`config.mk`:
```
export PLATFORM = asap7
export DESIGN_NAME = chassis_slot_scheduler_flat
export DESIGN_NICKNAME = d
export VERILOG_FILES = /design/src/rtl/chassis_pkg.sv /design/src/rtl/chassis_slot_scheduler_if.sv /design/src/rtl/slot_timer.sv /design/src/rtl/chassis_slot_scheduler.sv /design/src/flat_wrapper.sv
export SDC_FILE = /design/constraint.sdc
export NUM_CORES = 1
export LEC_CHECK = 0
export BUFFER_PORTS_ARGS = -buffer_cell BUFx2_ASAP7_75t_R
export CAP_MARGIN = 40
export CORE_MARGIN = 1
export CORE_UTILIZATION = 45
export CORNER = TC
export DETAILED_ROUTE_END_ITERATION = 8
export GPL_TIMING_DRIVEN = 0
export SYNTH_ARGS = -nofsm -noshare
export SYNTH_HDL_FRONTEND = slang
export SYNTH_SLANG_ARGS = --single-unit
```
`constraint.sdc`:
```
# times in ps, capacitances in fF
create_clock -name F50M -period 480 [get_ports F50M]
set_input_delay 24 -clock F50M [delete_from_list [all_inputs] [get_ports F50M]]
set_output_delay 24 -clock F50M [all_outputs]
set_load 10 [all_outputs]
```
`src/rtl/chassis_pkg.sv`:
```
// Shared definitions for the chassis wheel-update slot scheduler.
// Contents: wheel count, slot index type, FSM state encoding, default frame/timeout
// constants shared with the divider, and a one-hot helper for grants.
package chassis_pkg;

  localparam int unsigned NUM_WHEELS      = 4;
  localparam int unsigned DEFAULT_PERIOD  = 2000000;
  localparam int unsigned DEFAULT_CNT_W   = 21;
  localparam int unsigned DEFAULT_TIMEOUT = 1024;
  localparam int unsigned DEFAULT_TO_W    = 11;

  typedef logic [1:0] slot_idx_t;

  typedef enum logic [0:0] {
    StIdle = 1'b0,
    StWait = 1'b1
  } sched_state_e;

  function automatic logic [NUM_WHEELS-1:0] slot_onehot(slot_idx_t idx);
    return NUM_WHEELS'(1) << idx;
  endfunction

endpackage

```
`src/rtl/chassis_slot_scheduler_if.sv`:
```
// Handshake bundle between the per-wheel control logic, the scheduler and the
// shared wheel-update engine.
//   master: scheduler side (consumes en/req/done/clr_err, drives start/sel/grant,
//           slot_tick and the sticky error flags)
//   slave:  control/engine side, the mirror image
interface chassis_slot_scheduler_if import chassis_pkg::*; ();

  logic                  en;
  logic [NUM_WHEELS-1:0] req;
  logic                  done;
  logic                  clr_err;
  logic                  start;
  slot_idx_t             sel;
  logic [NUM_WHEELS-1:0] grant;
  logic                  slot_tick;
  logic [NUM_WHEELS-1:0] overrun;
  logic                  timeout_err;

  modport master (
    input  en, req, done, clr_err,
    output start, sel, grant, slot_tick, overrun, timeout_err
  );

  modport slave (
    output en, req, done, clr_err,
    input  start, sel, grant, slot_tick, overrun, timeout_err
  );

endinterface

```
`src/rtl/slot_timer.sv`:
```
// Frame counter and slot boundary detector.
//   F50M/RESET : clock and synchronous active-high reset
//   en         : counting enable; low parks the counter at 0
//   boundary   : combinational, high on the first cycle of a slot while en=1
//   slot_idx   : slot owning the current boundary (valid with boundary)
//   slot_tick  : registered copy of boundary (one cycle later)
module slot_timer import chassis_pkg::*; #(
  parameter int unsigned PERIOD = DEFAULT_PERIOD,
  parameter int unsigned CNT_W  = DEFAULT_CNT_W
) (
  input  logic      F50M,
  input  logic      RESET,
  input  logic      en,
  output logic      boundary,
  output slot_idx_t slot_idx,
  output logic      slot_tick
);

  localparam int unsigned Q = PERIOD / NUM_WHEELS;

  logic [CNT_W-1:0] cnt_q, cnt_d;
  logic             slot_tick_q, slot_tick_d;

  // Compare against the four fixed slot starts instead of a modulo.
  always_comb begin
    boundary = 1'b0;
    slot_idx = '0;
    for (int unsigned k = 0; k < NUM_WHEELS; k++) begin
      if (cnt_q == CNT_W'(k * Q)) begin
        boundary = en;
        slot_idx = slot_idx_t'(k);
      end
    end
  end

  always_comb begin
    if (!en) begin
      cnt_d = '0;
    end else if (cnt_q == CNT_W'(PERIOD - 1)) begin
      cnt_d = '0;
    end else begin
      cnt_d = cnt_q + CNT_W'(1);
    end
    slot_tick_d = boundary;
  end

  always_ff @(posedge F50M) begin
    if (RESET) begin
      cnt_q       <= '0;
      slot_tick_q <= 1'b0;
    end else begin
      cnt_q       <= cnt_d;
      slot_tick_q <= slot_tick_d;
    end
  end

  assign slot_tick = slot_tick_q;

endmodule

```
`src/rtl/chassis_slot_scheduler.sv`:
```
// Time-division scheduler sharing one wheel-update engine among four wheels.
//   F50M/RESET : clock and synchronous active-high reset
//   bus        : master side of chassis_slot_scheduler_if (en, req, done, clr_err in;
//                start, sel, grant, slot_tick, overrun, timeout_err out)
// At each slot boundary the owning wheel, if requesting, gets a one-cycle start and a
// one-hot grant held until done or until TIMEOUT cycles pass.
module chassis_slot_scheduler import chassis_pkg::*; #(
  parameter int unsigned PERIOD  = DEFAULT_PERIOD,
  parameter int unsigned CNT_W   = DEFAULT_CNT_W,
  parameter int unsigned TIMEOUT = DEFAULT_TIMEOUT,
  parameter int unsigned TO_W    = DEFAULT_TO_W
) (
  input logic                       F50M,
  input logic                       RESET,
  chassis_slot_scheduler_if.master  bus
);

  logic      boundary;
  slot_idx_t slot_idx;
  logic      want;

  slot_timer #(
    .PERIOD (PERIOD),
    .CNT_W  (CNT_W)
  ) u_slot_timer (
    .F50M      (F50M),
    .RESET     (RESET),
    .en        (bus.en),
    .boundary  (boundary),
    .slot_idx  (slot_idx),
    .slot_tick (bus.slot_tick)
  );

  sched_state_e          state_q, state_d;
  logic [TO_W-1:0]       to_cnt_q, to_cnt_d;
  logic                  start_q, start_d;
  slot_idx_t             sel_q, sel_d;
  logic [NUM_WHEELS-1:0] grant_q, grant_d;
  logic [NUM_WHEELS-1:0] overrun_q, overrun_d;
  logic                  timeout_err_q, timeout_err_d;

  logic [NUM_WHEELS-1:0] ov_set;
  logic                  to_set;
  logic                  launch;

  assign want = boundary && bus.req[slot_idx];

  always_comb begin
    state_d  = state_q;
    to_cnt_d = to_cnt_q;
    start_d  = 1'b0;
    sel_d    = sel_q;
    grant_d  = grant_q;
    ov_set   = '0;
    to_set   = 1'b0;
    launch   = 1'b0;

    case (state_q)
      StIdle: begin
        // done while idle is deliberately ignored
        launch = want;
      end
      StWait: begin
        if (bus.done) begin
          // A requested boundary coinciding with done is serviced back-to-back.
          if (want) begin
            launch = 1'b1;
          end else begin
            grant_d = '0;
            state_d = StIdle;
          end
        end else begin
          if (want) begin
            ov_set[slot_idx] = 1'b1;
          end
          if (to_cnt_q == TO_W'(TIMEOUT - 1)) begin
            to_set  = 1'b1;
            grant_d = '0;
            state_d = StIdle;
          end else begin
            to_cnt_d = to_cnt_q + TO_W'(1);
          end
        end
      end
      default: state_d = StIdle;
    endcase

    if (launch) begin
      start_d  = 1'b1;
      sel_d    = slot_idx;
      grant_d  = slot_onehot(slot_idx);
      to_cnt_d = '0;
      state_d  = StWait;
    end

    // Setting a flag takes priority over clearing it in the same cycle.
    overrun_d     = (bus.clr_err ? '0 : overrun_q) | ov_set;
    timeout_err_d = (bus.clr_err ? 1'b0 : timeout_err_q) | to_set;
  end

  always_ff @(posedge F50M) begin
    if (RESET) begin
      state_q       <= StIdle;
      to_cnt_q      <= '0;
      start_q       <= 1'b0;
      sel_q         <= '0;
      grant_q       <= '0;
      overrun_q     <= '0;
      timeout_err_q <= 1'b0;
    end else begin
      state_q       <= state_d;
      to_cnt_q      <= to_cnt_d;
      start_q       <= start_d;
      sel_q         <= sel_d;
      grant_q       <= grant_d;
      overrun_q     <= overrun_d;
      timeout_err_q <= timeout_err_d;
    end
  end

  assign bus.start       = start_q;
  assign bus.sel         = sel_q;
  assign bus.grant       = grant_q;
  assign bus.overrun     = overrun_q;
  assign bus.timeout_err = timeout_err_q;

endmodule
```
`src/flat_wrapper.sv`:
```
// flat-port wrapper written by rule: the top's interface ports become plain ports
module chassis_slot_scheduler_flat import chassis_pkg::*;
#(
  parameter int unsigned PERIOD  = DEFAULT_PERIOD,
  parameter int unsigned CNT_W   = DEFAULT_CNT_W,
  parameter int unsigned TIMEOUT = DEFAULT_TIMEOUT,
  parameter int unsigned TO_W    = DEFAULT_TO_W
)
  (F50M, RESET, bus_en, bus_req, bus_done, bus_clr_err, bus_start, bus_sel, bus_grant, bus_slot_tick, bus_overrun, bus_timeout_err);
  chassis_slot_scheduler_if bus_i ();
  input logic F50M;
  input logic RESET;
  input wire logic [$bits(bus_i.en)-1:0] bus_en;
  input wire logic [$bits(bus_i.req)-1:0] bus_req;
  input wire logic [$bits(bus_i.done)-1:0] bus_done;
  input wire logic [$bits(bus_i.clr_err)-1:0] bus_clr_err;
  output wire logic [$bits(bus_i.start)-1:0] bus_start;
  output wire logic [$bits(bus_i.sel)-1:0] bus_sel;
  output wire logic [$bits(bus_i.grant)-1:0] bus_grant;
  output wire logic [$bits(bus_i.slot_tick)-1:0] bus_slot_tick;
  output wire logic [$bits(bus_i.overrun)-1:0] bus_overrun;
  output wire logic [$bits(bus_i.timeout_err)-1:0] bus_timeout_err;
  assign bus_i.en = bus_en;
  assign bus_i.req = bus_req;
  assign bus_i.done = bus_done;
  assign bus_i.clr_err = bus_clr_err;
  assign bus_start = bus_i.start;
  assign bus_sel = bus_i.sel;
  assign bus_grant = bus_i.grant;
  assign bus_slot_tick = bus_i.slot_tick;
  assign bus_overrun = bus_i.overrun;
  assign bus_timeout_err = bus_i.timeout_err;
  chassis_slot_scheduler #(.PERIOD(PERIOD), .CNT_W(CNT_W), .TIMEOUT(TIMEOUT), .TO_W(TO_W)) u_core (.F50M(F50M), .RESET(RESET), .bus(bus_i));
endmodule
```
==> flow_summary.toml, run 1 <==
[detailed_routing]
vias_per_cell = 6.37
dr_wl_m4_um = 32
wl_per_cell_um = 1.54
drt_iter0_drc = 37
routedLengthm2_um = 227
wl_m3_um = 264
via_count = 2218
firstDrtPassIters = 3
drc = 0
totalWireLength_um = 537
drtAntennaViolNets = 0

[synth]
synth_area_um2 = 32.5
ys_types = 27
yosysTopAreaCell = "DFFHQNx1"
avgSynthCellArea_um2 = 0.128
synth_fa_ha_area_share_pct = 0
netlist.area_leader.share_pct = 41.3
synth_fp_nets = 262
synth_simple_gate_area_share_pct = 37.2
ys_warn_count = 1
synth_compound_area_share_pct = 10.3
synth_xor_area_share_pct = 4.98
synth_cells = 253
seq_area_frac_synth_pct = 41.3
ys_ff_latch = 46
synth_comb_area_leader = "simple AND/OR/NAND/NOR gates"
synth_area_leaders = "DFFHQNx1 41%, AND3x1 7.5%, NAND2x1 4.6%"

[floorplanning]
dieHeight_um = 10.5
die_w_um = 10.5
rows = 31
ioPinCount = 22
die_area_um2 = 110
start_util_pct = 46.1
fp.coreArea_um2 = 70.5

[timing]
hold_viol_final = 0
min_period_ps = 393
finalSetupViolCount = 0
grt_setup_unrepaired = "false"
slew_headroom_pct = 79.6
setup_tns_ps = 0
fin_skew_ps = 6.72
tightest_slew_ps = 65.3
min_period_over_period_pct = 81.9
timing.fmax_mhz = 2550
timing.final.ws_setup_ps = 87.1
finalMaxSlewViolations = 0
final.hold.worst_slack_ps = 7.41

[global_route]
grt_start_max_net_pins = 17
grt-ovfl-total = 0
first_global_vias = 2123
busiest_layer = "M2"
grt_use_total_pct = 6.20
m3_usage_pct = 12.6
grt_pass1_wl_um = 900
gr-usage-m4_pct = 1.98
m2_usage_pct = 13.5

[place]
dp_slack_ps = 94.2
place_hpwl_um = 402
portBuffers = 19
routabilityCongestion = 0.527

[clock_network]
clockBufferDepth = 2
cts.clk_slew.worst_paths_ps = 49
cts_tree = "built"
cts_made_buffers = 5
insertion_delay_ps = 60
cts_root_buffer = "BUFx2"
cts_resized = 0
cts_sinks = 46
htreeDepth = 2
cts_setup_buffers = 0

[worst_setup_path]
startpoint_type = "flop"
regToRegSetupSlack_ps = 87
path_max_fanout = 7
critPathArrivalTime_ps = 441
crit_top_cell = "OR5x1"
slowest_delay_ps = 78
critPathTopFamily = "simple AND/OR/NAND/NOR gates"
worst-path-buf-inv = 0
endpoint_kind = "flop"
crit_chain = "OR5x1 -> OR4x1 -> OR5x1 -> OR3x1 -> NOR2x1 -> XNOR2x1 -> AND2x4"
crit_path_top_delay_cell = "DFFHQNx1"
worstSetupPathType = "flop to flop"
crit_required_ps = 528

[finish]
mostFrequentLayoutCell = "DFFHQNx1"
final_util_pct = 53.5
drive_gt1_share_pct = 31.1
final_nets = 294
final_cell_mix = "46 x DFFHQNx1, 40 x BUFx2, 30 x INVx1"
num-fill-cells = 376
area_delta_synth_final_pct = 16.0
diodes = 0

[run]
maxCapViolCount = 0

[pwr]
vdd_drop_max_v = 0.00207
leakagePower_nw = 34.6
powerDensity_mw_per_mm2 = 5990

[outcome]
outcome = "complete, no violations"

[worst_hold_path]
hp-class = "primary input to flop"
stage by stage:
step / power [mW] / area (µm²) / std cells
2_1_floorplan: 0.132 / 32.5 / 253
3_3_place_gp: 0.136 / 35.7 / 334
3_5_place_dp: 0.136 / 35.7 / 334
4_1_cts: 0.227 / 37.7 / 348
5_1_grt: 0.231 / 37.7 / 348
6_report: 0.226 / 37.7 / 348
registers in the layout, summed over array words and instances, names as in the netlist:
signal and count:
u_core.u_slot_timer.cnt_q 21, u_core.to_cnt_q 11, u_core.bus.grant 4, u_core.bus.overrun 4, u_core.bus.sel 2, u_core.bus.start 1
u_core.bus.timeout_err 1, u_core.state_q 1, u_core.u_slot_timer.slot_tick 1
kinds of logic (layout without fill, tap and decap cells):
kind of cell,after synthesis,in the layout
xor gates and xnor gates,10,10
and+or+nand+nor,129,129
buffers and inverters,40,73
DFF,46,46
AOI/OAI and AO/OA,28,28
report_power, final:
part | leakage, nW | total (mW) | internal [mW] | switching [mW]
logic | 22.6 | 0.0162 | 0.00634 | 0.00983
clock network | 1.92 | 0.0948 | 0.0535 | 0.0413
registers | 10.1 | 0.115 | 0.114 | 0.00106
what timing repair did:
item	CTS	global route
endpoints found under the hold margin	12	0
endpoints found under the setup margin	0	0
hold buffers	6	0
worst paths after layout:
path,from,endpoint,cells after the start
hold reg to reg,u_core.bus.sel[1]$_SDFFE_PP0P_,u_core.bus.sel[1]$_SDFFE_PP0P_,1
setup / recovery,u_core.u_slot_timer.cnt_q[0]$_SDFF_PP0_,u_core.u_slot_timer.cnt_q[20]$_SDFF_PP0_,7
hold / removal,bus_done,u_core.state_q$_SDFF_PP0_,4
setup reg to reg,u_core.u_slot_timer.cnt_q[0]$_SDFF_PP0_,u_core.u_slot_timer.cnt_q[20]$_SDFF_PP0_,7
per-layer routing:
layer | share of wire [%] | vias to the layer above
M5 | 2.4 | 0
M7 | 0 | -
M3 | 49 | 70
M6 | 0 | 0
M4 | 6.0 | 16
M2 | 42 | 1192
M1 | - | 940
worst reg2reg max path, stage by stage, from the launching register on:
cell and delay (ps):
DFFHQNx1 78, OR5x1 62, OR4x1 63, OR5x1 72, OR3x1 44, NOR2x1 18, XNOR2x1 25, AND2x4 22
cell usage after synthesis, drive strengths merged:
cell    instances
AND2           16
OAI21           9
AO32            3
AO222           1
OA211           4
AND4           10
OAI22           1
NAND2          17
AOI21           2
OR3             9
OR2            13
BUF            10
OR5             7
NAND3           1
AOI211          2
AO21            3
OA21            3
NOR2           13
AND5            7
OR4             8
AND3           28
INV            30
XNOR2           4
DFFHQN         46
XOR2            6
layout make-up:
cell class                 instances  area [µm²]  area share, %
tap                               62        1.81           4.80
clock buffer                       7        1.24           3.29
multi-input combinational        167        17.0           45.2
inverter                          30        1.31           3.48
sequential                        46        13.4           35.6
buffer                            10       0.729           1.93
timing repair buffer              25        1.82           4.84
clock inverter                     1       0.321          0.851
Note: power is estimated with default switching activity, not from simulation.
==> inputs of run 2 (changes only) <==
==> constraint.sdc (replaced) <==
# times in ps, capacitances in fF
create_clock -name F50M -period 380 [get_ports F50M]
set_input_delay 19 -clock F50M [delete_from_list [all_inputs] [get_ports F50M]]
set_output_delay 19 -clock F50M [all_outputs]
set_load 10 [all_outputs]
==> flow_summary.toml, run 2 (synthesized netlist as in run 1, its figures left out) <==
[floorplanning]
die_w_um = 10.5
start_util_pct = 46.1
ioPinCount = 22
fp.coreArea_um2 = 70.5
die_area_um2 = 110
dieHeight_um = 10.5
rows = 31

[clock_network]
cts_tree = "built"
clockBufferDepth = 2
cts_sinks = 46
insertion_delay_ps = 59
cts_root_buffer = "BUFx2"
cts.clk_slew.worst_paths_ps = 49
cts_made_buffers = 5
htreeDepth = 2

[timing]
setup_tns_ps = 0
finalMaxSlewViolations = 0
timing.fmax_mhz = 2700
final.hold.worst_slack_ps = 2.48
fin_skew_ps = 6.68
tightest_slew_ps = 65.3
timing.final.ws_setup_ps = 9.80
hold_viol_final = 0
finalSetupViolCount = 0
min_period_ps = 370
slew_headroom_pct = 79.6
min_period_over_period_pct = 97.4

[pwr]
p_switching_mw = 0.0659
power_frac_seq_pct = 50.7
leakagePower_nw = 36.9
combPwrFrac_pct = 7.4
swShare_pct = 23.1
powerDensity_mw_per_mm2 = 7400
internal-power_mw = 0.220
vdd_drop_max_v = 0.00261
p_clk_share_pct = 41.9

[finish]
drive_gt1_share_pct = 33.9
mostFrequentLayoutCell = "DFFHQNx1"
top_register = "u_core.u_slot_timer.cnt_q"
reg_top3 = "u_core.u_slot_timer.cnt_q (21), u_core.to_cnt_q (11)"
area_delta_synth_final_pct = 18.8
final_cell_mix = "45 x DFFHQNx1, 38 x BUFx2, 30 x INVx1"
largest_register_ffs = 21
final_nets = 303
diodes = 0

[worst_hold_path]
min-delay-start = "bus_done"
hp-class = "primary input to flop"

[place]
place_hpwl_um = 402
routabilityCongestion = 0.527
dp_slack_ps = -5.78
portBuffers = 19

[detailed_routing]
drc = 0
via_count = 2239
firstDrtPassIters = 3
totalWireLength_um = 549
drtAntennaViolNets = 0
wl_per_cell_um = 1.54
drt_iter0_drc = 45
vias_per_cell = 6.27

[worst_setup_path]
critPathArrivalTime_ps = 418
slowest_delay_ps = 64
crit_required_ps = 427
path_max_fanout = 10
endpoint_kind = "flop"
crit_path_top_delay_cell = "DFFHQNx1"
worstSetupPathType = "flop to flop"
crit_chain = "BUFx3 -> AND5x1 -> AND2x4 -> AND4x1 -> AO222x2 -> OA211x2 -> BUFx3 -> AND4x1 -> AO21x1"
setup.worst_path.start = "u_core.u_slot_timer.cnt_q[3]$_SDFF_PP0_"
rr_startpoint = "u_core.u_slot_timer.cnt_q[3]$_SDFF_PP0_"
startpoint_type = "flop"
worst-path-buf-inv = 2
critPathTopFamily = "simple AND/OR/NAND/NOR gates"

[global_route]
grt_pass1_wl_um = 914
first_global_vias = 2151
grt-ovfl-total = 0
grt_start_max_net_pins = 17
grt_use_total_pct = 6.30

[outcome]
outcome = "complete, no violations"

[run]
maxCapViolCount = 0
## run 2: cell type report
type                            count  area (µm²)
Buffer                             10       0.744
Timing Repair Buffer               34        2.62
Tap cell                           62        1.81
Inverter                           30        1.31
Multi-Input combinational cell    167        17.1
Sequential cell                    46        13.4
Fill cell                         389        31.9
Clock buffer                        7        1.24
Clock inverter                      1       0.321
## run 2: power groups by stage
stage | logic, mW | registers, mW | clock network (mW)
finish | 0.0211 | 0.145 | 0.120
global route | 0.0221 | 0.145 | 0.125
CTS | 0.0212 | 0.145 | 0.121
detailed placement | 0.0195 | 0.152 | 0
global placement | 0.0195 | 0.152 | 0
floorplan | 0.0156 | 0.152 | 0
## run 2: stage by stage
step / cell area, µm² / power [mW] / cells / utilization [%]
floorplan: 32.5 / 0.167 / 253 / -
global placement: 35.7 / 0.171 / 334 / 50.6
detailed placement: 35.7 / 0.171 / 334 / 50.6
CTS: 38.1 / 0.288 / 352 / 54.0
finish: 38.6 / 0.286 / 357 / 54.7
global route: 38.6 / 0.292 / 357 / 54.7
## run 2: timing repair
item,CTS,global route
hold buffers,5,0
setup buffers,5,5
gates resized for setup,1,3
endpoints found under the setup margin,2,14
pin swaps,1,0
endpoints found under the hold margin,12,0
## run 2: worst paths after layout
path,cells past startpoint,endpoint,slack [ps]
hold reg to reg,1,u_core.bus.sel[1]$_SDFFE_PP0P_,60
setup / recovery,9,u_core.bus.grant[0]$_SDFFE_PP0P_,10
hold / removal,4,u_core.state_q$_SDFF_PP0_,2
setup reg to reg,9,u_core.bus.grant[0]$_SDFFE_PP0P_,10
## run 2: tightest hold or removal path, delay by kind of cell
kind | cells | cell delay, ps
compound gates | 2 | 33
buf+inv | 1 | 15
simple gates | 1 | 16
## run 2: metal layers
metal  part of all wire (%)  global-route usage, %  wire length (µm)  up-vias
M6                        0                      0                 0        0
M7                        0                      0                 0        -
M4                      5.5                   1.98                30       16
M5                      2.4                   1.95                13        0
M3                       50                   12.9               273       62
M1                        -                      -                 -      958
M2                       42                   13.7               231     1203
==> inputs of run 3 (changes only) <==
--- a/config.mk
+++ b/config.mk
@@ -12,6 +12,7 @@
 export CORNER = TC
 export DETAILED_ROUTE_END_ITERATION = 8
 export GPL_TIMING_DRIVEN = 0
+export HOLD_SLACK_MARGIN = 12.0
 export SYNTH_ARGS = -nofsm -noshare
 export SYNTH_HDL_FRONTEND = slang
 export SYNTH_SLANG_ARGS = --single-unit
==> flow_summary.toml, run 3 (synthesized netlist as in run 1, its figures left out) <==
[timing]
grt_setup_unrepaired = "true"
min_period_ps = 370
finalSetupViolCount = 0
min_period_over_period_pct = 97.4
tightest_slew_ps = 65.6
setup_tns_ps = 0
final.hold.worst_slack_ps = 23.5
hold_viol_final = 0
timing.fmax_mhz = 2700
finalMaxSlewViolations = 0
fin_skew_ps = 6.79
slew_headroom_pct = 79.5

[place]
portBuffers = 19
routabilityCongestion = 0.527
place_hpwl_um = 402

[worst_setup_path]
endpoint_kind = "flop"
path_max_fanout = 10
crit_path_top_delay_cell = "DFFHQNx1"
worstSetupPathType = "flop to flop"
crit_required_ps = 427
slowest_delay_ps = 64
reg2reg_depth = 9
startpoint_type = "flop"
crit_chain = "BUFx3 -> AND5x1 -> AND2x4 -> AND4x1 -> AO222x2 -> OA211x2 -> BUFx3 -> AND4x1 -> AO21x1"
critPathArrivalTime_ps = 417

[detailed_routing]
wl_per_cell_um = 1.53
vias_per_cell = 6.23
drc = 0
totalWireLength_um = 557
drtAntennaViolNets = 0
drt_iter0_drc = 31
via_count = 2275
firstDrtPassIters = 3

[finish]
diodes = 0
largest_register_ffs = 21
reg_top3 = "u_core.u_slot_timer.cnt_q (21), u_core.to_cnt_q (11)"
area_delta_synth_final_pct = 20.5
drive_gt1_share_pct = 35.6
final_cell_mix = "46 x BUFx2, 45 x DFFHQNx1, 30 x INVx1"
top_register = "u_core.u_slot_timer.cnt_q"
final_nets = 311
mostFrequentLayoutCell = "BUFx2"

[global_route]
grt_pass1_wl_um = 933
grt_use_total_pct = 6.43
grt-ovfl-total = 0
grt_start_max_net_pins = 17
first_global_vias = 2173

[floorplanning]
rows = 31
die_area_um2 = 110
fp.coreArea_um2 = 70.5
ioPinCount = 22
start_util_pct = 46.1
die_w_um = 10.5
dieHeight_um = 10.5

[worst_hold_path]
whs_path_depth = 4
hp-class = "primary input to flop"

[clock_network]
insertion_delay_ps = 59
cts_tree = "built"
cts_sinks = 46
clockBufferDepth = 2
cts.clk_slew.worst_paths_ps = 49
htreeDepth = 2
cts_made_buffers = 5
cts_root_buffer = "BUFx2"

[run]
maxCapViolCount = 0

[pwr]
powerDensity_mw_per_mm2 = 7320
vdd_drop_max_v = 0.00261
leakagePower_nw = 37.5

[outcome]
outcome = "complete, no violations"
[run 3: changes by cell type in the layout (fill, tap and decap cells not counted), sizes merged]
cell	previous run	this run
BUF	51	59
[run 3: worst max-delay path: cells and delay by family (launching register included)]
family | cells | cell delay (ps)
buf+inv | 2 | 51
flops | 1 | 64
compound gates | 3 | 81
simple gates | 4 | 160
[run 3: final cells by class]
cell class / count / area, µm²
fillers: 385 / 31.3
multi-input cells: 167 / 17.1
flip-flops and latches: 46 / 13.4
repair buffers: 42 / 3.21
well taps: 62 / 1.81
inverters: 30 / 1.31
clock buffers: 7 / 1.24
plain buffers: 10 / 0.744
clock inverters: 1 / 0.321
[run 3: report_power, final]
group | switching [mW] | internal (mW) | total (mW) | leakage [nW]
Combinational | 0.0131 | 0.00936 | 0.0225 | 25.4
Sequential | 0.00113 | 0.144 | 0.145 | 10.2
Clock | 0.0518 | 0.0676 | 0.119 | 1.92
Total | 0.0661 | 0.221 | 0.287 | 37.5
[run 3: final timing paths]
path	end	start	slack, ps
setup / recovery	u_core.bus.grant[0]$_SDFFE_PP0P_	u_core.u_slot_timer.cnt_q[3]$_SDFF_PP0_	10
hold / removal	u_core.bus.start$_SDFF_PP0_	bus_req[2]	23
setup reg to reg	u_core.bus.grant[0]$_SDFFE_PP0P_	u_core.u_slot_timer.cnt_q[3]$_SDFF_PP0_	10
hold reg to reg	u_core.bus.sel[1]$_SDFFE_PP0P_	u_core.bus.sel[1]$_SDFFE_PP0P_	60
[run 3: metal layers]
layer / up-vias / routed length (µm) / GRT usage [%]
M6: 0 / 0 / 0
M3: 79 / 279 / 13.2
M7: - / 0 / 0
M5: 0 / 14 / 1.95
M1: 974 / - / -
M4: 18 / 35 / 2.13
M2: 1204 / 227 / 13.9
[run 3: stage by stage]
stage	util, %	setup WS [ps]	cells	area, µm²	total power, mW
after floorplan	-	13.1	253	32.5	0.167
after global placement	50.6	-6.77	334	35.7	0.171
after detailed placement	50.6	-5.78	334	35.7	0.171
after CTS	54.7	5.84	359	38.6	0.289
after global routing	55.6	-1.07	365	39.2	0.294
final	55.6	9.82	365	39.2	0.287
[run 3: repair_timing]
| action | CTS | global route |
|---|---|---|
| hold buffers | 12 | 1 |
| hold endpoints to repair | 14 | 1 |
| gates resized for setup | 1 | 3 |
| setup endpoints to repair | 2 | 15 |
| setup buffers | 5 | 5 |
| pin swaps | 1 | 0 |
